The PDK used here is IHP SG13G2 with a modified .lib file: the timing, capacitance and power values were changed, while the .lef, .gds and wire RC files are unchanged. All results below are for the modified .lib, and differ from what the original PDK gives.

==> src/rtl/meas_seq_pkg.sv <==
// Shared definitions for the measurement scan sequencer: state codes,
// step-table geometry and the layout of one step-table entry.
package meas_seq_pkg;

  localparam int unsigned N_STEPS = 4;
  localparam int unsigned STEP_W  = 2;
  localparam int unsigned CFG_W   = 16;

  localparam int unsigned SEL_W   = 4;
  localparam int unsigned MU_W    = 3;
  localparam int unsigned DISC_W  = 4;
  localparam int unsigned MEAS_W  = 4;
  localparam int unsigned MCNT_W  = 5;

  localparam logic [2:0] ST_IDLE    = 3'd0;
  localparam logic [2:0] ST_LOAD    = 3'd1;
  localparam logic [2:0] ST_DISCARD = 3'd2;
  localparam logic [2:0] ST_MEASURE = 3'd3;
  localparam logic [2:0] ST_NEXT    = 3'd4;

  // Entry layout, MSB first: [15:12] measure-1, [11:8] discard, [7] mode, [6:4] mu, [3:0] input
  typedef struct packed {
    logic [MEAS_W-1:0] meas_m1;
    logic [DISC_W-1:0] discard;
    logic              count_mode;
    logic [MU_W-1:0]   mu_sel;
    logic [SEL_W-1:0]  input_sel;
  } step_cfg_t;

endpackage

==> src/rtl/meas_seq_if.sv <==
// Control/status bundle between main_ctrl (master) and the scan sequencer (slave).
interface meas_seq_if;
  import meas_seq_pkg::*;

  logic                     cfg_wr;
  logic [STEP_W-1:0]        cfg_addr;
  logic [CFG_W-1:0]         cfg_data;
  logic [STEP_W-1:0]        num_steps;
  logic                     continuous;
  logic                     start;
  logic                     abort;
  logic                     frame_tick;
  logic                     fifo_full;
  logic                     fifo_wr_en;
  logic [SEL_W-1:0]         input_sel;
  logic [MU_W-1:0]          mu_sel;
  logic                     count_mode;
  logic [STEP_W-1:0]        step_idx;
  logic                     busy;
  logic                     done;
  logic                     overflow;
  logic                     cfg_err;

  modport master (
    output cfg_wr, cfg_addr, cfg_data, num_steps, continuous, start, abort,
           frame_tick, fifo_full,
    input  fifo_wr_en, input_sel, mu_sel, count_mode, step_idx, busy, done,
           overflow, cfg_err
  );

  modport slave (
    input  cfg_wr, cfg_addr, cfg_data, num_steps, continuous, start, abort,
           frame_tick, fifo_full,
    output fifo_wr_en, input_sel, mu_sel, count_mode, step_idx, busy, done,
           overflow, cfg_err
  );

endinterface

==> src/rtl/meas_seq_step_table.sv <==
// Step table: N_STEPS x CFG_W register file, synchronous write, asynchronous read.
module meas_step_table
  import meas_seq_pkg::*;
(
  input  logic              clk_12mhz,
  input  logic              rst_sync,
  input  logic              wr_en,
  input  logic [STEP_W-1:0] wr_addr,
  input  logic [CFG_W-1:0]  wr_data,
  input  logic [STEP_W-1:0] rd_addr,
  output logic [CFG_W-1:0]  rd_data
);

  logic [CFG_W-1:0] mem [N_STEPS];

  always_ff @(posedge clk_12mhz or posedge rst_sync) begin
    if (rst_sync) begin
      for (int i = 0; i < int'(N_STEPS); i++) mem[i] <= '0;
    end else if (wr_en) begin
      mem[wr_addr] <= wr_data;
    end
  end

  assign rd_data = mem[rd_addr];

endmodule

==> src/rtl/meas_sequencer.sv <==
// Scan sequencer: per step, select the front end, drop settling frames,
// then gate a fixed number of frame results into the measurement FIFO.
module meas_sequencer
  import meas_seq_pkg::*;
(
  input  logic      clk_12mhz,
  input  logic      rst_sync,
  meas_seq_if.slave bus
);

  logic [2:0]        state_q, state_d;
  logic [STEP_W-1:0] step_q, step_d;
  logic [STEP_W-1:0] last_q, last_d;
  logic              cont_q, cont_d;
  logic [DISC_W-1:0] disc_q, disc_d;
  logic [MCNT_W-1:0] meas_q, meas_d;
  logic [SEL_W-1:0]  sel_q, sel_d;
  logic [MU_W-1:0]   mu_q, mu_d;
  logic              mode_q, mode_d;
  logic              done_q, done_d;
  logic              ovf_q, ovf_d;
  logic              cfg_err_q, cfg_err_d;

  logic              idle;
  logic              tbl_we;
  logic [CFG_W-1:0]  tbl_rd;
  step_cfg_t         entry;

  assign idle   = (state_q == ST_IDLE);
  assign tbl_we = bus.cfg_wr & idle;
  assign entry  = step_cfg_t'(tbl_rd);

  meas_step_table u_table (
    .clk_12mhz (clk_12mhz),
    .rst_sync  (rst_sync),
    .wr_en     (tbl_we),
    .wr_addr   (bus.cfg_addr),
    .wr_data   (bus.cfg_data),
    .rd_addr   (step_q),
    .rd_data   (tbl_rd)
  );

  // State register and all datapath registers
  always_ff @(posedge clk_12mhz or posedge rst_sync) begin
    if (rst_sync) begin
      state_q   <= ST_IDLE;
      step_q    <= '0;
      last_q    <= '0;
      cont_q    <= 1'b0;
      disc_q    <= '0;
      meas_q    <= '0;
      sel_q     <= '0;
      mu_q      <= '0;
      mode_q    <= 1'b0;
      done_q    <= 1'b0;
      ovf_q     <= 1'b0;
      cfg_err_q <= 1'b0;
    end else begin
      state_q   <= state_d;
      step_q    <= step_d;
      last_q    <= last_d;
      cont_q    <= cont_d;
      disc_q    <= disc_d;
      meas_q    <= meas_d;
      sel_q     <= sel_d;
      mu_q      <= mu_d;
      mode_q    <= mode_d;
      done_q    <= done_d;
      ovf_q     <= ovf_d;
      cfg_err_q <= cfg_err_d;
    end
  end

  // Next-state and datapath update; abort overrides everything else
  always_comb begin
    state_d   = state_q;
    step_d    = step_q;
    last_d    = last_q;
    cont_d    = cont_q;
    disc_d    = disc_q;
    meas_d    = meas_q;
    sel_d     = sel_q;
    mu_d      = mu_q;
    mode_d    = mode_q;
    done_d    = 1'b0;
    ovf_d     = ovf_q;
    cfg_err_d = bus.cfg_wr & ~idle;

    if (bus.abort) begin
      state_d = ST_IDLE;
    end else begin
      case (state_q)
        ST_IDLE: begin
          if (bus.start) begin
            state_d = ST_LOAD;
            ovf_d   = 1'b0;
            last_d  = bus.num_steps;
            cont_d  = bus.continuous;
            step_d  = '0;
          end
        end
        ST_LOAD: begin
          sel_d   = entry.input_sel;
          mu_d    = entry.mu_sel;
          mode_d  = entry.count_mode;
          disc_d  = entry.discard;
          meas_d  = MCNT_W'(entry.meas_m1) + MCNT_W'(1);
          state_d = (entry.discard != '0) ? ST_DISCARD : ST_MEASURE;
        end
        ST_DISCARD: begin
          if (bus.frame_tick) begin
            if (disc_q != '0) disc_d = disc_q - DISC_W'(1);
            if (disc_q <= DISC_W'(1)) state_d = ST_MEASURE;
          end
        end
        ST_MEASURE: begin
          if (bus.frame_tick) begin
            if (bus.fifo_full) ovf_d = 1'b1;
            if (meas_q != '0) meas_d = meas_q - MCNT_W'(1);
            if (meas_q <= MCNT_W'(1)) state_d = ST_NEXT;
          end
        end
        ST_NEXT: begin
          if (step_q < last_q) begin
            step_d  = step_q + STEP_W'(1);
            state_d = ST_LOAD;
          end else if (cont_q) begin
            step_d  = '0;
            state_d = ST_LOAD;
          end else begin
            done_d  = 1'b1;
            state_d = ST_IDLE;
          end
        end
        default: state_d = ST_IDLE;
      endcase
    end
  end

  assign bus.fifo_wr_en = bus.frame_tick & (state_q == ST_MEASURE) & ~bus.fifo_full & ~bus.abort;
  assign bus.input_sel  = sel_q;
  assign bus.mu_sel     = mu_q;
  assign bus.count_mode = mode_q;
  assign bus.step_idx   = step_q;
  assign bus.busy       = ~idle;
  assign bus.done       = done_q;
  assign bus.overflow   = ovf_q;
  assign bus.cfg_err    = cfg_err_q;

endmodule

==> src/flat_wrapper.sv <==
// flat-port wrapper written by rule: the top's interface ports become plain ports
module meas_sequencer_flat import meas_seq_pkg::*;
  (clk_12mhz, rst_sync, bus_cfg_wr, bus_cfg_addr, bus_cfg_data, bus_num_steps, bus_continuous, bus_start, bus_abort, bus_frame_tick, bus_fifo_full, bus_fifo_wr_en, bus_input_sel, bus_mu_sel, bus_count_mode, bus_step_idx, bus_busy, bus_done, bus_overflow, bus_cfg_err);
  meas_seq_if bus_i ();
  input  logic clk_12mhz;
  input  logic rst_sync;
  input wire logic [$bits(bus_i.cfg_wr)-1:0] bus_cfg_wr;
  input wire logic [$bits(bus_i.cfg_addr)-1:0] bus_cfg_addr;
  input wire logic [$bits(bus_i.cfg_data)-1:0] bus_cfg_data;
  input wire logic [$bits(bus_i.num_steps)-1:0] bus_num_steps;
  input wire logic [$bits(bus_i.continuous)-1:0] bus_continuous;
  input wire logic [$bits(bus_i.start)-1:0] bus_start;
  input wire logic [$bits(bus_i.abort)-1:0] bus_abort;
  input wire logic [$bits(bus_i.frame_tick)-1:0] bus_frame_tick;
  input wire logic [$bits(bus_i.fifo_full)-1:0] bus_fifo_full;
  output wire logic [$bits(bus_i.fifo_wr_en)-1:0] bus_fifo_wr_en;
  output wire logic [$bits(bus_i.input_sel)-1:0] bus_input_sel;
  output wire logic [$bits(bus_i.mu_sel)-1:0] bus_mu_sel;
  output wire logic [$bits(bus_i.count_mode)-1:0] bus_count_mode;
  output wire logic [$bits(bus_i.step_idx)-1:0] bus_step_idx;
  output wire logic [$bits(bus_i.busy)-1:0] bus_busy;
  output wire logic [$bits(bus_i.done)-1:0] bus_done;
  output wire logic [$bits(bus_i.overflow)-1:0] bus_overflow;
  output wire logic [$bits(bus_i.cfg_err)-1:0] bus_cfg_err;
  assign bus_i.cfg_wr = bus_cfg_wr;
  assign bus_i.cfg_addr = bus_cfg_addr;
  assign bus_i.cfg_data = bus_cfg_data;
  assign bus_i.num_steps = bus_num_steps;
  assign bus_i.continuous = bus_continuous;
  assign bus_i.start = bus_start;
  assign bus_i.abort = bus_abort;
  assign bus_i.frame_tick = bus_frame_tick;
  assign bus_i.fifo_full = bus_fifo_full;
  assign bus_fifo_wr_en = bus_i.fifo_wr_en;
  assign bus_input_sel = bus_i.input_sel;
  assign bus_mu_sel = bus_i.mu_sel;
  assign bus_count_mode = bus_i.count_mode;
  assign bus_step_idx = bus_i.step_idx;
  assign bus_busy = bus_i.busy;
  assign bus_done = bus_i.done;
  assign bus_overflow = bus_i.overflow;
  assign bus_cfg_err = bus_i.cfg_err;
  meas_sequencer u_core (.clk_12mhz(clk_12mhz), .rst_sync(rst_sync), .bus(bus_i));
endmodule
==> config.mk <==
export PLATFORM = ihp-sg13g2
export DESIGN_NAME = meas_sequencer_flat
export DESIGN_NICKNAME = d
export VERILOG_FILES = /design/src/rtl/meas_seq_pkg.sv /design/src/rtl/meas_seq_if.sv /design/src/rtl/meas_seq_step_table.sv /design/src/rtl/meas_sequencer.sv /design/src/flat_wrapper.sv
export SDC_FILE = /design/constraint.sdc
export NUM_CORES = 1
export LEC_CHECK = 0
export BUFFER_PORTS_ARGS = -buffer_cell sg13g2_buf_4
export CAP_MARGIN = 15
export CORE_ASPECT_RATIO = 0.6
export CORE_UTILIZATION = 53
export DETAILED_ROUTE_END_ITERATION = 10
export LIB_FILES = /design/modified/sg13g2_stdcell_typ_1p20V_25C.lib
export PLACE_DENSITY = 0.78
export SYNTH_ARGS = -nofsm -noshare
export SYNTH_HDL_FRONTEND = slang
export SYNTH_SLANG_ARGS = --single-unit
export TNS_END_PERCENT = 50
==> constraint.sdc <==
create_clock -name clk_12mhz -period 1.4 [get_ports clk_12mhz]
set_input_delay 0.07 -clock clk_12mhz [delete_from_list [all_inputs] [get_ports clk_12mhz]]
set_output_delay 0.07 -clock clk_12mhz [all_outputs]
set_load 0.03 [all_outputs]
==> ihp-sg13g2_excerpts/config.mk <==
# From ihp-sg13g2/config.mk (excerpt)
# The design's config.mk overrides what is set with ?=.
export DONT_USE_CELLS += \
sg13g2_lgcp_1 \
sg13g2_sighold \
sg13g2_slgcp_1 \
sg13g2_dfrbp_2
export IO_PLACER_V ?= Metal2
export IO_PLACER_H ?= Metal3
export MIN_ROUTING_LAYER    ?= Metal2
export MAX_ROUTING_LAYER    ?= Metal5
==> ihp-sg13g2_excerpts/tech.lef <==
# From ihp-sg13g2/lef/sg13g2_tech.lef (excerpt)
LAYER Metal2
  TYPE ROUTING ;
  DIRECTION VERTICAL ;
  PITCH 0.48 ;
  WIDTH 0.20 ;
END Metal2
LAYER Metal3
  TYPE ROUTING ;
  DIRECTION HORIZONTAL ;
  PITCH 0.42 ;
  WIDTH 0.20 ;
END Metal3
LAYER Metal4
  TYPE ROUTING ;
  DIRECTION VERTICAL ;
  PITCH 0.48 ;
  WIDTH 0.20 ;
END Metal4
LAYER Metal5
  TYPE ROUTING ;
  DIRECTION HORIZONTAL ;
  PITCH 0.42 ;
  WIDTH 0.20 ;
END Metal5
# From ihp-sg13g2/lef/sg13g2_stdcell.lef (excerpt)
SITE CoreSite
  CLASS CORE ;
  SIZE 0.48 BY 3.78 ;
END CoreSite
==> ihp-sg13g2_excerpts/setRC.tcl <==
# From ihp-sg13g2/setRC.tcl (excerpt)
# Resistance in kohm and capacitance in pF, per um of wire. Final timing uses extracted values instead.
set_layer_rc -layer Metal2 -resistance 2.53519E-03 -capacitance 1.69121E-04
set_layer_rc -layer Metal3 -resistance 1.54329E-03 -capacitance 1.82832E-04
set_layer_rc -layer Metal4 -resistance 6.31424E-04 -capacitance 1.66454E-04
set_layer_rc -layer Metal5 -resistance 6.84051E-04 -capacitance 8.57431E-05
set_wire_rc -signal -resistance 2.07259E-03 -capacitance 1.73072E-04
set_wire_rc -clock -resistance 2.48603E-03 -capacitance 1.44812E-04
==> ihp-sg13g2_excerpts/modified/cells.lib <==
/* modified .lib: these are not the original PDK's values */
/* An excerpt, not the whole library; the values are the modified ones that the flow read. It holds,
   for a selection of cell families, the type with the most instances after synthesis (run 1). It
   also covers part of the worst setup path after layout (run 1). Delay tables are given for some
   arcs of that path, cut to the rows and columns near its slews and loads. Of an arc's conditions,
   only those that set its delay on the path are kept. Further tables are examples, with their first
   few index points only. Everything else is left out. */
/* /design/modified/sg13g2_stdcell_typ_1p20V_25C.lib (modified) */
library (sg13g2_stdcell_typ_1p20V_25C) {
  delay_model : table_lookup;
  capacitive_load_unit (1,pf);
  leakage_power_unit : "1pW";
  time_unit : "1ns";
  voltage_unit : "1V";
  nom_voltage : 1.2;
  power_lut_template (POWER_7x7ds1) {
    variable_1 : input_transition_time;
    variable_2 : total_output_net_capacitance;
  }
  lu_table_template (TIMING_DELAY_7x7ds1) {
    variable_1 : input_net_transition;
    variable_2 : total_output_net_capacitance;
  }
  power_lut_template (passive_POWER_7x1ds1) {
    variable_1 : input_transition_time;
  }
  cell (sg13g2_a21oi_1) {
    area : 9.072;
    cell_leakage_power : 161.413;
    pin (Y) {
      direction : "output";
      function : "!((A1*A2)+B1)";
      timing () {
        related_pin : "A1";
        timing_sense : negative_unate;
        timing_type : combinational;
        cell_rise (TIMING_DELAY_7x7ds1) {
          index_1 ("0.0186, 0.0966");
          index_2 ("0.001, 0.0234, 0.039");
          values ( \
            "0.0258006, 0.0982867, 0.147805", \
            "0.0399563, 0.116139, 0.16589" \
          );
        }
      }
      internal_power () {
        related_pin : "B1";
        rise_power (POWER_7x7ds1) {
          index_1 ("0.0186, 0.0966, 0.174");
          index_2 ("0.001, 0.0234");
          values ( \
            "0.00255754, 0.00306783", \
            "0.00248975, 0.00278401", \
            "0.00266538, 0.00269671" \
          );
        }
      }
    }
    pin (A1) {
      direction : "input";
      capacitance : 0.00213988;
      rise_capacitance : 0.00212;
      fall_capacitance : 0.00215976;
    }
    pin (A2) {
      direction : "input";
      capacitance : 0.00216514;
      rise_capacitance : 0.00219803;
      fall_capacitance : 0.00213224;
    }
    pin (B1) {
      direction : "input";
      capacitance : 0.00204359;
      rise_capacitance : 0.00209365;
      fall_capacitance : 0.00199353;
    }
  }
  cell (sg13g2_and3_1) {
    area : 12.7008;
    cell_leakage_power : 153.995;
    pin (X) {
      direction : "output";
      function : "(A*B*C)";
      timing () {
        related_pin : "A";
        timing_sense : positive_unate;
        timing_type : combinational;
        cell_rise (TIMING_DELAY_7x7ds1) {
          index_1 ("0.0186, 0.0966");
          index_2 ("0.001, 0.0234");
          values ( \
            "0.0602333, 0.11089", \
            "0.081539, 0.132538" \
          );
        }
      }
    }
    pin (A) {
      direction : "input";
      capacitance : 0.00235822;
      rise_capacitance : 0.0023516;
      fall_capacitance : 0.00236483;
    }
    pin (B) {
      direction : "input";
      capacitance : 0.0023384;
      rise_capacitance : 0.00237757;
      fall_capacitance : 0.00229923;
    }
    pin (C) {
      direction : "input";
      capacitance : 0.00234591;
      rise_capacitance : 0.00239625;
      fall_capacitance : 0.00229557;
    }
  }
  cell (sg13g2_buf_1) {
    area : 7.2576;
    pin (X) {
      direction : "output";
      function : "A";
      timing () {
        related_pin : "A";
        timing_sense : positive_unate;
        timing_type : combinational;
        cell_fall (TIMING_DELAY_7x7ds1) {
          index_1 ("0.174, 0.3294");
          index_2 ("0.039, 0.0648");
          values ( \
            "0.099261, 0.128057", \
            "0.114776, 0.143604" \
          );
        }
      }
    }
    pin (A) {
      direction : "input";
      capacitance : 0.00185598;
      rise_capacitance : 0.00188004;
      fall_capacitance : 0.00183192;
    }
  }
  cell (sg13g2_buf_2) {
    area : 9.072;
    cell_leakage_power : 285.026;
    pin (X) {
      direction : "output";
      function : "A";
    }
    pin (A) {
      direction : "input";
      capacitance : 0.00214779;
      rise_capacitance : 0.00218366;
      fall_capacitance : 0.00211193;
    }
  }
  cell (sg13g2_dfrbpq_1) {
    area : 48.9888;
    cell_leakage_power : 648.355;
    pin (Q) {
      direction : "output";
      function : "IQ";
      timing () {
        related_pin : "CLK";
        timing_sense : non_unate;
        timing_type : rising_edge;
        cell_fall (TIMING_DELAY_7x7ds1) {
          index_1 ("0.0186, 0.0966");
          index_2 ("0.0234, 0.039");
          values ( \
            "0.127562, 0.148676", \
            "0.15058, 0.171778" \
          );
        }
      }
    }
    pin (CLK) {
      direction : "input";
      capacitance : 0.00285277;
      rise_capacitance : 0.00305843;
      fall_capacitance : 0.00261283;
      internal_power () {
        rise_power (passive_POWER_7x1ds1) {
          index_1 ("0.0186, 0.0966");
          values ( \
            "0.0146922, 0.0141785" \
          );
        }
      }
    }
    pin (D) {
      direction : "input";
      capacitance : 0.00146221;
      rise_capacitance : 0.00145182;
      fall_capacitance : 0.00147261;
    }
    pin (RESET_B) {
      direction : "input";
      capacitance : 0.00523926;
      rise_capacitance : 0.00524949;
      fall_capacitance : 0.00523073;
    }
    ff (IQ,IQN) {
      clear : "RESET_B'";
      clocked_on : "CLK";
      next_state : "D";
    }
  }
  cell (sg13g2_inv_1) {
    area : 5.4432;
    cell_leakage_power : 64.2633;
    pin (Y) {
      direction : "output";
      function : "!(A)";
      timing () {
        related_pin : "A";
        timing_sense : negative_unate;
        timing_type : combinational;
        cell_rise (TIMING_DELAY_7x7ds1) {
          index_1 ("0.0186, 0.0966");
          index_2 ("0.001, 0.0234, 0.039");
          values ( \
            "0.0166574, 0.0687665, 0.103791", \
            "0.0322651, 0.103177, 0.139597" \
          );
        }
      }
    }
    pin (A) {
      direction : "input";
      capacitance : 0.00220794;
      rise_capacitance : 0.00224778;
      fall_capacitance : 0.0021681;
    }
  }
  cell (sg13g2_mux2_1) {
    area : 18.144;
    cell_leakage_power : 234.022;
    pin (X) {
      direction : "output";
      function : "(!S*A0)+(S*A1)";
      timing () {
        related_pin : "S";
        timing_sense : negative_unate;
        timing_type : combinational;
        when : "(A0 * !A1)";
        cell_rise (TIMING_DELAY_7x7ds1) {
          index_1 ("0.0186, 0.0966");
          index_2 ("0.001, 0.0234");
          values ( \
            "0.0612479, 0.0979461", \
            "0.0788974, 0.115651" \
          );
        }
      }
      internal_power () {
        related_pin : "S";
        rise_power (POWER_7x7ds1) {
          index_1 ("0.0186, 0.0966, 0.174");
          index_2 ("0.001, 0.0234, 0.039");
          values ( \
            "0.00889523, 0.00926822, 0.00929517", \
            "0.00880572, 0.0091598, 0.00921703", \
            "0.00877515, 0.00905984, 0.0091202" \
          );
        }
      }
    }
    pin (A0) {
      direction : "input";
      capacitance : 0.00194638;
      rise_capacitance : 0.00197611;
      fall_capacitance : 0.00191666;
    }
    pin (A1) {
      direction : "input";
      capacitance : 0.00201923;
      rise_capacitance : 0.00204883;
      fall_capacitance : 0.00198962;
    }
    pin (S) {
      direction : "input";
      capacitance : 0.00353522;
      rise_capacitance : 0.00356761;
      fall_capacitance : 0.00350282;
    }
  }
  cell (sg13g2_nand2_1) {
    area : 7.2576;
    cell_leakage_power : 137.305;
    pin (Y) {
      direction : "output";
      function : "!(A*B)";
    }
    pin (A) {
      direction : "input";
      capacitance : 0.00202015;
      rise_capacitance : 0.00204935;
      fall_capacitance : 0.00199095;
    }
    pin (B) {
      direction : "input";
      capacitance : 0.00208468;
      rise_capacitance : 0.00216722;
      fall_capacitance : 0.00200214;
    }
  }
  cell (sg13g2_nand4_1) {
    area : 10.8864;
    pin (Y) {
      direction : "output";
      function : "!(A*B*C*D)";
      timing () {
        related_pin : "D";
        timing_sense : negative_unate;
        timing_type : combinational;
        cell_fall (TIMING_DELAY_7x7ds1) {
          index_1 ("0.0186, 0.0966, 0.174, 0.3294");
          index_2 ("0.001, 0.0234, 0.039");
          values ( \
            "0.0688537, 0.216539, 0.318254", \
            "0.090299, 0.240688, 0.342703", \
            "0.104995, 0.260152, 0.362614", \
            "0.126567, 0.293832, 0.398871" \
          );
        }
      }
    }
    pin (A) {
      direction : "input";
      capacitance : 0.00200972;
      rise_capacitance : 0.00203173;
      fall_capacitance : 0.00198771;
    }
    pin (B) {
      direction : "input";
      capacitance : 0.00210724;
      rise_capacitance : 0.00217489;
      fall_capacitance : 0.00203958;
    }
    pin (C) {
      direction : "input";
      capacitance : 0.00212035;
      rise_capacitance : 0.00219689;
      fall_capacitance : 0.0020438;
    }
    pin (D) {
      direction : "input";
      capacitance : 0.00209954;
      rise_capacitance : 0.00218489;
      fall_capacitance : 0.00201419;
    }
  }
  cell (sg13g2_nor2_1) {
    area : 7.2576;
    cell_leakage_power : 82.9235;
    pin (Y) {
      direction : "output";
      function : "!(A+B)";
    }
    pin (A) {
      direction : "input";
      capacitance : 0.00246295;
      rise_capacitance : 0.00243987;
      fall_capacitance : 0.00248604;
    }
    pin (B) {
      direction : "input";
      capacitance : 0.00236444;
      rise_capacitance : 0.00242414;
      fall_capacitance : 0.00230473;
    }
  }
  cell (sg13g2_nor3_2) {
    area : 16.3296;
    pin (Y) {
      direction : "output";
      function : "!(A+B+C)";
      timing () {
        related_pin : "C";
        timing_sense : negative_unate;
        timing_type : combinational;
        cell_rise (TIMING_DELAY_7x7ds1) {
          index_1 ("0.0186, 0.0966, 0.174");
          index_2 ("0.001, 0.0468");
          values ( \
            "0.0259268, 0.141975", \
            "0.0389353, 0.15839", \
            "0.046923, 0.175531" \
          );
        }
      }
    }
    pin (A) {
      direction : "input";
      capacitance : 0.00466535;
      rise_capacitance : 0.00461207;
      fall_capacitance : 0.00471863;
    }
    pin (B) {
      direction : "input";
      capacitance : 0.00465896;
      rise_capacitance : 0.00465762;
      fall_capacitance : 0.00466029;
    }
    pin (C) {
      direction : "input";
      capacitance : 0.0045132;
      rise_capacitance : 0.00465195;
      fall_capacitance : 0.00437444;
    }
  }
  cell (sg13g2_o21ai_1) {
    area : 9.072;
    cell_leakage_power : 139.304;
    pin (Y) {
      direction : "output";
      function : "!((A1+A2)*B1)";
      timing () {
        related_pin : "A1";
        timing_sense : negative_unate;
        timing_type : combinational;
        cell_rise (TIMING_DELAY_7x7ds1) {
          index_1 ("0.0186, 0.0966, 0.174");
          index_2 ("0.001, 0.0234, 0.039");
          values ( \
            "0.051468, 0.172193, 0.254858", \
            "0.0734182, 0.197145, 0.280027", \
            "0.0876907, 0.218499, 0.301685" \
          );
        }
      }
    }
    pin (A1) {
      direction : "input";
      capacitance : 0.0034727;
      rise_capacitance : 0.00356811;
      fall_capacitance : 0.00337729;
    }
    pin (A2) {
      direction : "input";
      capacitance : 0.00344082;
      rise_capacitance : 0.00363337;
      fall_capacitance : 0.00324827;
    }
    pin (B1) {
      direction : "input";
      capacitance : 0.00330592;
      rise_capacitance : 0.00339861;
      fall_capacitance : 0.00321323;
    }
  }
  cell (sg13g2_or2_1) {
    area : 9.072;
    cell_leakage_power : 118.342;
    pin (X) {
      direction : "output";
      function : "(A+B)";
      timing () {
        related_pin : "A";
        timing_sense : positive_unate;
        timing_type : combinational;
        cell_rise (TIMING_DELAY_7x7ds1) {
          index_1 ("0.0186, 0.0966, 0.174");
          index_2 ("0.001, 0.0234, 0.039");
          values ( \
            "0.0326927, 0.0709578, 0.0961489", \
            "0.0542476, 0.0928162, 0.118038", \
            "0.0681483, 0.107221, 0.132419" \
          );
        }
      }
    }
    pin (A) {
      direction : "input";
      capacitance : 0.0021725;
      rise_capacitance : 0.00216418;
      fall_capacitance : 0.00218081;
    }
    pin (B) {
      direction : "input";
      capacitance : 0.00202147;
      rise_capacitance : 0.00206708;
      fall_capacitance : 0.00197584;
    }
  }
  cell (sg13g2_xnor2_1) {
    area : 14.5152;
    cell_leakage_power : 229.825;
    pin (Y) {
      direction : "output";
      function : "!(A^B)";
      timing () {
        related_pin : "A";
        timing_sense : non_unate;
        timing_type : combinational;
        cell_rise (TIMING_DELAY_7x7ds1) {
          index_1 ("0.0186, 0.0966, 0.174");
          index_2 ("0.001, 0.0234, 0.039");
          values ( \
            "0.0293739, 0.100664, 0.149227", \
            "0.0442464, 0.118035, 0.166795", \
            "0.0534855, 0.133038, 0.182219" \
          );
        }
      }
    }
    pin (A) {
      direction : "input";
      capacitance : 0.00466609;
      rise_capacitance : 0.00469363;
      fall_capacitance : 0.00463854;
    }
    pin (B) {
      direction : "input";
      capacitance : 0.0042233;
      rise_capacitance : 0.00424098;
      fall_capacitance : 0.00420562;
    }
  }
}
Results with the modified .lib:
# Cells and area after synthesis (run 1), for the excerpt's cell types
[synth_cell_usage]
columns = ["cell_type", "n", "total_area_um2"]
rows = [
  ["dfrbpq_1", 92, 4507.0],
  ["mux2_1", 73, 1324.5],
  ["inv_1", 17, 92.5],
  ["a21oi_1", 12, 108.9],
  ["o21ai_1", 11, 99.8],
  ["nand2_1", 11, 79.8],
  ["nor2_1", 11, 79.8],
  ["buf_2", 7, 63.5],
  ["nand4_1", 4, 43.5],
  ["nor3_2", 3, 49.0],
  ["and3_1", 3, 38.1],
  ["buf_1", 3, 21.8],
  ["xnor2_1", 2, 29.0],
  ["or2_1", 2, 18.1],
  ["other types (19)", 91, 1719.9],
  ["total", 342, 8275.3],
]

# Worst setup path after layout (run 1), arc by arc
# With extracted wires. A load is pins plus wire; the timer also models wire resistance, so a delay can differ from the table's value at that load.
[layout_path_start]
kind = "reg2reg"
launch_clk_at_ns = 0.1227
[layout_path_arcs]
columns = ["cell_type", "pins", "edge_in_out", "wire_delay_in_ns", "input_slew_ns", "load_pF", "cell_delay_ns", "out_arrival_ns"]
rows = [
  ["dfrbpq_1", "CLK to Q", "rise to fall", 0.0000, 0.0122, 0.0322, 0.1373, 0.2600],
  ["nor3_2", "C to Y", "fall to rise", 0.0006, 0.0636, 0.0252, 0.0955, 0.3561],
  ["nand4_1", "D to Y", "rise to fall", 0.0007, 0.1059, 0.0271, 0.2670, 0.6238],
  ["buf_1", "A to X", "fall to fall", 0.0006, 0.2643, 0.0532, 0.1236, 0.7480],
  ["mux2_1", "S to X", "fall to rise", 0.0009, 0.0852, 0.0046, 0.0821, 0.8310],
]
[layout_path_end]
arrival_time_ns = 0.8311
required_ns = 1.4505
slack_ns = 0.6194

Results with the modified .lib:
==> metrics, run 1 <==
Slowest Stage Delay on Critical Path=between 200 and 300 ps; post-DP HPWL=9960 um; Hold Path Class=in -> reg; RePlAce Congestion=0.476; slowest CP cell=nand4_1; Max FO, Critical Path=8; Syn Inst Count=342; most common cell after layout, fill and taps aside=dfrbpq_1; Worst-Skew Late Latency=120 ps; Area growth syn-to-layout=14.4%; status=finished with violations; DRT iter0 DRCs=approximately 160; TritonCTS clock tree=built; leading post-synthesis cells by cell area=dfrbpq_1, mux2_1, mux4_1; post-route antenna net violation count=0; H-tree levels=4; row cnt=25; Synth Cell Area=roughly 8300 sq um; power per cell area=between 1000 and 1500 nW/um^2; RSZ-0062 raised after global routing=no; Total Nets Final=442; I/O pin count=between 40 and 50; Synth Net Count=370; part of the Yosys area used for sequential elements=approximately 54%; Tcrit/Tclk final=between 50 and 60%; worst path cell trace=nor3_2, nand4_1, buf_1, mux2_1; VDD IR-drop max=between 9000 and 10000 uV; CTS resizes=0; Worst EP required=about 1500 ps; register bit total from synthesis=between 90 and 100; die width=196 um; initial antenna violation count=0; # DRC=0; vias per inst=between 6 and 7; Filler cells=707; measured slew at the worst slew-check pin=around 260 ps; P_leak=about 610 nW; antenna fix cells=0; slew margin rel.=around 89%; Metal3 wire length=6440 um; Yosys top cell by area=dfrbpq_1; Initial DRT Pass Iterations=4; final wirelength=around 13000 um; Final Skew=3.10 ps; Avg Cell Area, Syn=around 24 sq um; fin crit period=about 780 ps; Critical Path AT=around 830 ps; Die H=around 130 um; Metal4 WL=141 um; Max Root-Sink Buffers=2; critical path endpoint category=flip-flop; Die Area=between 20000 and 30000 sq um; most frequent cells in the layout=dfrbpq_1, mux2_1, buf_4; Hold-fix buffers, CTS=0; max-fanout violation count=1; flop2flop setup slack=620 ps; core area=between 15000 and 20000 sq um; total clock sinks=92; Root Buffer=buf_8; Startpoint Class=flip-flop; library cells used by synthesis=33; failing checks=max-fanout violations; post-synth top area share=roughly 54%; ys flop type=dfrbpq_1; gr usage total=slightly above 7%; Slew Limit Fails=0; postcts setup bufs=0; crit path kind=reg -> reg; placed cell count=around 400; vias in the first global route=between 3000 and 4000; IO Port Bufs=42; routed len/inst=31.3 um; cts bufs inserted=17; DR vias=between 2000 and 3000; global-route wire length before repair=21000 um; Final TNS setup=0 ps; Well Taps=0; final setup fails=0; fmax=about 1300 MHz; Congestion Overflow GR=0; Metal2 wire length=6460 um; CTS clk-pin slew, worst paths=roughly 10 ps; Final Hold Viols=0; share of cells above drive strength 1=about 18%; fin cells=~420; Synthesis Warnings=1; max cap viols=0; pin count of the biggest net entering global routing=17; Initial Util=54.5%
metal layers:
layer	vias to the layer above	share of wire, %	GRT usage (%)
Metal4	0	1.1	0
Metal5	-	0	0
Metal1	1464	-	-
Metal3	32	49	12.7
Metal2	1299	50	16.2
kinds of logic (layout without fill, tap and decap cells):
family          after synthesis  in the layout  synth area share (%)
xor+xnor                      4              4                 0.702
flops                        92             92                  54.5
buf+inv                      43            117                  7.10
simple gates                 74             74                  8.75
mux                          95             95                  24.8
compound gates               34             34                  4.16
cell usage after synthesis, types with 5 or more instances:
cell,count
nand2_1,11
nor2b_1,8
nor4_1,5
a21oi_1,12
buf_4,6
mux2_2,6
mux4_1,16
o21ai_1,11
nand2b_1,9
buf_2,7
buf_8,6
mux2_1,73
a21o_1,5
nor3_1,5
nor2_1,11
dfrbpq_1,92
inv_1,17
where the power goes:
group	internal [mW]	total (mW)	switching [mW]
Clock	1.41	2.16	0.756
Sequential	7.00	7.41	0.411
Combinational	1.34	2.20	0.862
cell type report:
| cell class | count | area, sq um | share of cell area (%) |
|---|---|---|---|
| flip-flops and latches | 92 | 4510 | 47.6 |
| inverters | 17 | 94.3 | 0.997 |
| clock buffers | 21 | 807 | 8.53 |
| repair buffers | 79 | 878 | 9.28 |
| multi-input cells | 207 | 3180 | 33.6 |
stage by stage:
stage / instance area [sq um] / util [%] / hold WS (ps) / worst slack (ps) / power, mW
2_1_floorplan: 8280 / - / 121 / 584 / 9.09
6_report: 9470 / 62.3 / 33.8 / 619 / 11.8
3_3_place_gp: 8660 / 57.0 / 156 / 659 / 9.55
3_5_place_dp: 8660 / 57.0 / 157 / 625 / 9.64
5_1_grt: 9470 / 62.3 / 18.9 / 554 / 12.2
4_1_cts: 9470 / 62.3 / 24.2 / 608 / 11.8
worst paths after layout:
| check | start | to | cells after the start |
|---|---|---|---|
| worst max-delay path | u_core.state_q[0]$_DFFE_PP0P_ | u_core.u_table.mem[40]$_DFFE_PP0P_ | 4 |
| worst min-delay path | bus_cfg_wr | u_core.bus.cfg_err$_DFF_PP0_ | 2 |
| worst max register to register | u_core.state_q[0]$_DFFE_PP0P_ | u_core.u_table.mem[40]$_DFFE_PP0P_ | 4 |
| worst min register to register | u_core.bus.overflow$_DFFE_PP0P_ | u_core.bus.overflow$_DFFE_PP0P_ | 2 |
| max in group asynchronous | rst_sync | u_core.u_table.mem[6]$_DFFE_PP0P_ | 6 |
| min in group asynchronous | rst_sync | u_core.u_table.mem[47]$_DFFE_PP0P_ | 2 |
flip-flops by register name, indices dropped and copies added, names as in the netlist, 2 cells and up:
name                  count
u_core.bus.step_idx       2
u_core.state_q            3
u_core.disc_q             4
u_core.u_table.mem       64
u_core.last_q             2
u_core.bus.input_sel      4
u_core.meas_q             5
u_core.bus.mu_sel         3
critical path: cells and delay by family (launching register included):
kind / cells / cell delay [ps]
buffers and inverters: 1 / 120
flip-flops: 1 / 140
multiplexers: 1 / 80
AND/OR/NAND/NOR: 2 / 370
(Power assumes the default switching activity.)
==> inputs of run 2 (changes only) <==
- CORE_UTILIZATION: 53 -> 59
- PLACE_DENSITY: 0.78 -> 0.82
- clock period: 1.4 -> 0.8 ns (I/O delays scaled with it)
Results with the modified .lib:
==> metrics, run 2 (same netlist as run 1, synthesis figures left out) <==
status=finished with violations; failing checks=max-fanout violations; IO Port Bufs=42; Buf+Inv Stages, Crit Path=2; fin crit period=around 720 ps; core area=around 13000 sq um; max-fanout violation count=1; most common cell after layout, fill and taps aside=dfrbpq_1; Worst-Skew Late Latency=about 120 ps; CTS clk-pin slew, worst paths=~10 ps; Slew Limit Fails=0; Top reg by flops=u_core.u_table.mem; max reg flops=between 60 and 70; initial antenna violation count=0; Final Skew=approximately 5.3 ps; post-route antenna net violation count=0; power per cell area=2140 nW/um^2; Area growth syn-to-layout=17.1%; row cnt=23; crit path kind=reg -> reg; Die H=approximately 130 um; RePlAce Congestion=roughly 0.46; critical path endpoint category=flip-flop; final wirelength=14000 um; share of cells above drive strength 1=a little under a fifth; Final Hold Viols=0; Slowest Stage Delay on Critical Path=around 150 ps; cell area after layout=just under 10000 sq um; Initial DRT Pass Iterations=4; Startpoint Class=flip-flop; slack of the critical path=between 80 and 90 ps; die width=approximately 190 um; measured slew at the worst slew-check pin=between 150 and 200 ps; Max FO, Critical Path=8; cts bufs inserted=17; TritonCTS clock tree=built; Root Buffer=buf_8; RSZ-0062 raised after global routing=no; I/O pin count=43; DRT iter0 DRCs=roughly 150; pin count of the biggest net entering global routing=17; Final TNS setup=0 ps; postcts setup bufs=0; fmax=between 1000 and 1500 MHz; vias in the first global route=3236; Overall Power=20.8 mW; Max Root-Sink Buffers=2; Die Area=23800 sq um; Crit path max-delay family=simple AND/OR/NAND/NOR gates; Hold Path Class=in -> reg; Congestion Overflow GR=0; post-DP HPWL=about 11000 um; worst slack, placed=around 110 ps; VDD IR-drop max=between 20000 and 25000 uV; Filler cells=slightly above 500; Worst EP required=approximately 840 ps; antenna fix cells=0; H-tree levels=4; placed inst area=8700 sq um; Tcrit/Tclk final=89.5%; slowest CP cell=dfrbpq_1; Well Taps=0; Initial Util=between 60% and 70%; gr usage total=under 10%; global-route wire length before repair=22100 um; vias per inst=slightly below 7; most frequent cells in the layout=dfrbpq_1, mux2_1, buf_4; final setup fails=0; slew margin rel.=between 90% and 100%; max cap viols=0; worst path cell trace=buf_1, nand2b_1, nor3_2, inv_1, o21ai_1; DR vias=2973; Largest regs=u_core.u_table.mem: 64 flops, u_core.meas_q: 5 flops; routed len/inst=32.5 um; # DRC=0; total clock sinks=92; Critical Path AT=around 760 ps; P_leak=roughly 430 nW; Total Nets Final=roughly 460
## run 2: final cells by class
type                            instances  area, sq um  share of cell area (%)
Inverter                               17         94.3                   0.974
Sequential cell                        92         4510                    46.5
Clock buffer                           21          807                    8.33
Multi-Input combinational cell        207         3180                    32.8
Timing Repair Buffer                   95         1100                    11.4
## run 2: through the flow
stage	utilization, %	instances	hold slack [ps]
finish	73.3	432	11.3
floorplan	-	342	90.9
detailed placement	65.8	400	131
CTS	71.9	421	2.93
global placement	65.8	400	132
global route	73.3	432	10.2
## run 2: final timing paths
check | from | endpoint | slack, ps | depth (start not counted)
hold / removal | bus_cfg_wr | u_core.bus.cfg_err$_DFF_PP0_ | 10 | 2
max in group asynchronous | rst_sync | u_core.u_table.mem[13]$_DFFE_PP0P_ | 450 | 5
hold reg to reg | u_core.bus.overflow$_DFFE_PP0P_ | u_core.bus.overflow$_DFFE_PP0P_ | 160 | 2
setup / recovery | u_core.state_q[0]$_DFFE_PP0P_ | u_core.meas_q[3]$_DFFE_PP0P_ | 80 | 5
setup reg to reg | u_core.state_q[0]$_DFFE_PP0P_ | u_core.meas_q[3]$_DFFE_PP0P_ | 80 | 5
min in group asynchronous | rst_sync | u_core.u_table.mem[16]$_DFFE_PP0P_ | 60 | 2
## run 2: what timing repair did
item / CTS / global route
gates resized for setup: 0 / 0
hold buffers: 0 / 11
endpoints found under the hold margin: 0 / 20
## run 2: metal layers
| metal | vias to the layer above | GRT usage, % | wire length [um] |
|---|---|---|---|
| Metal4 | 0 | 0.116 | 205 |
| Metal3 | 38 | 13.7 | 6650 |
| Metal2 | 1441 | 20.0 | 7170 |
| Metal1 | 1494 | - | - |
| Metal5 | - | 0 | 0 |
## run 2: report_power, final
group | internal, mW | total (mW) | switching (mW)
Combinational | 2.38 | 3.99 | 1.60
Sequential | 12.2 | 13.0 | 0.769
Clock | 2.46 | 3.75 | 1.29
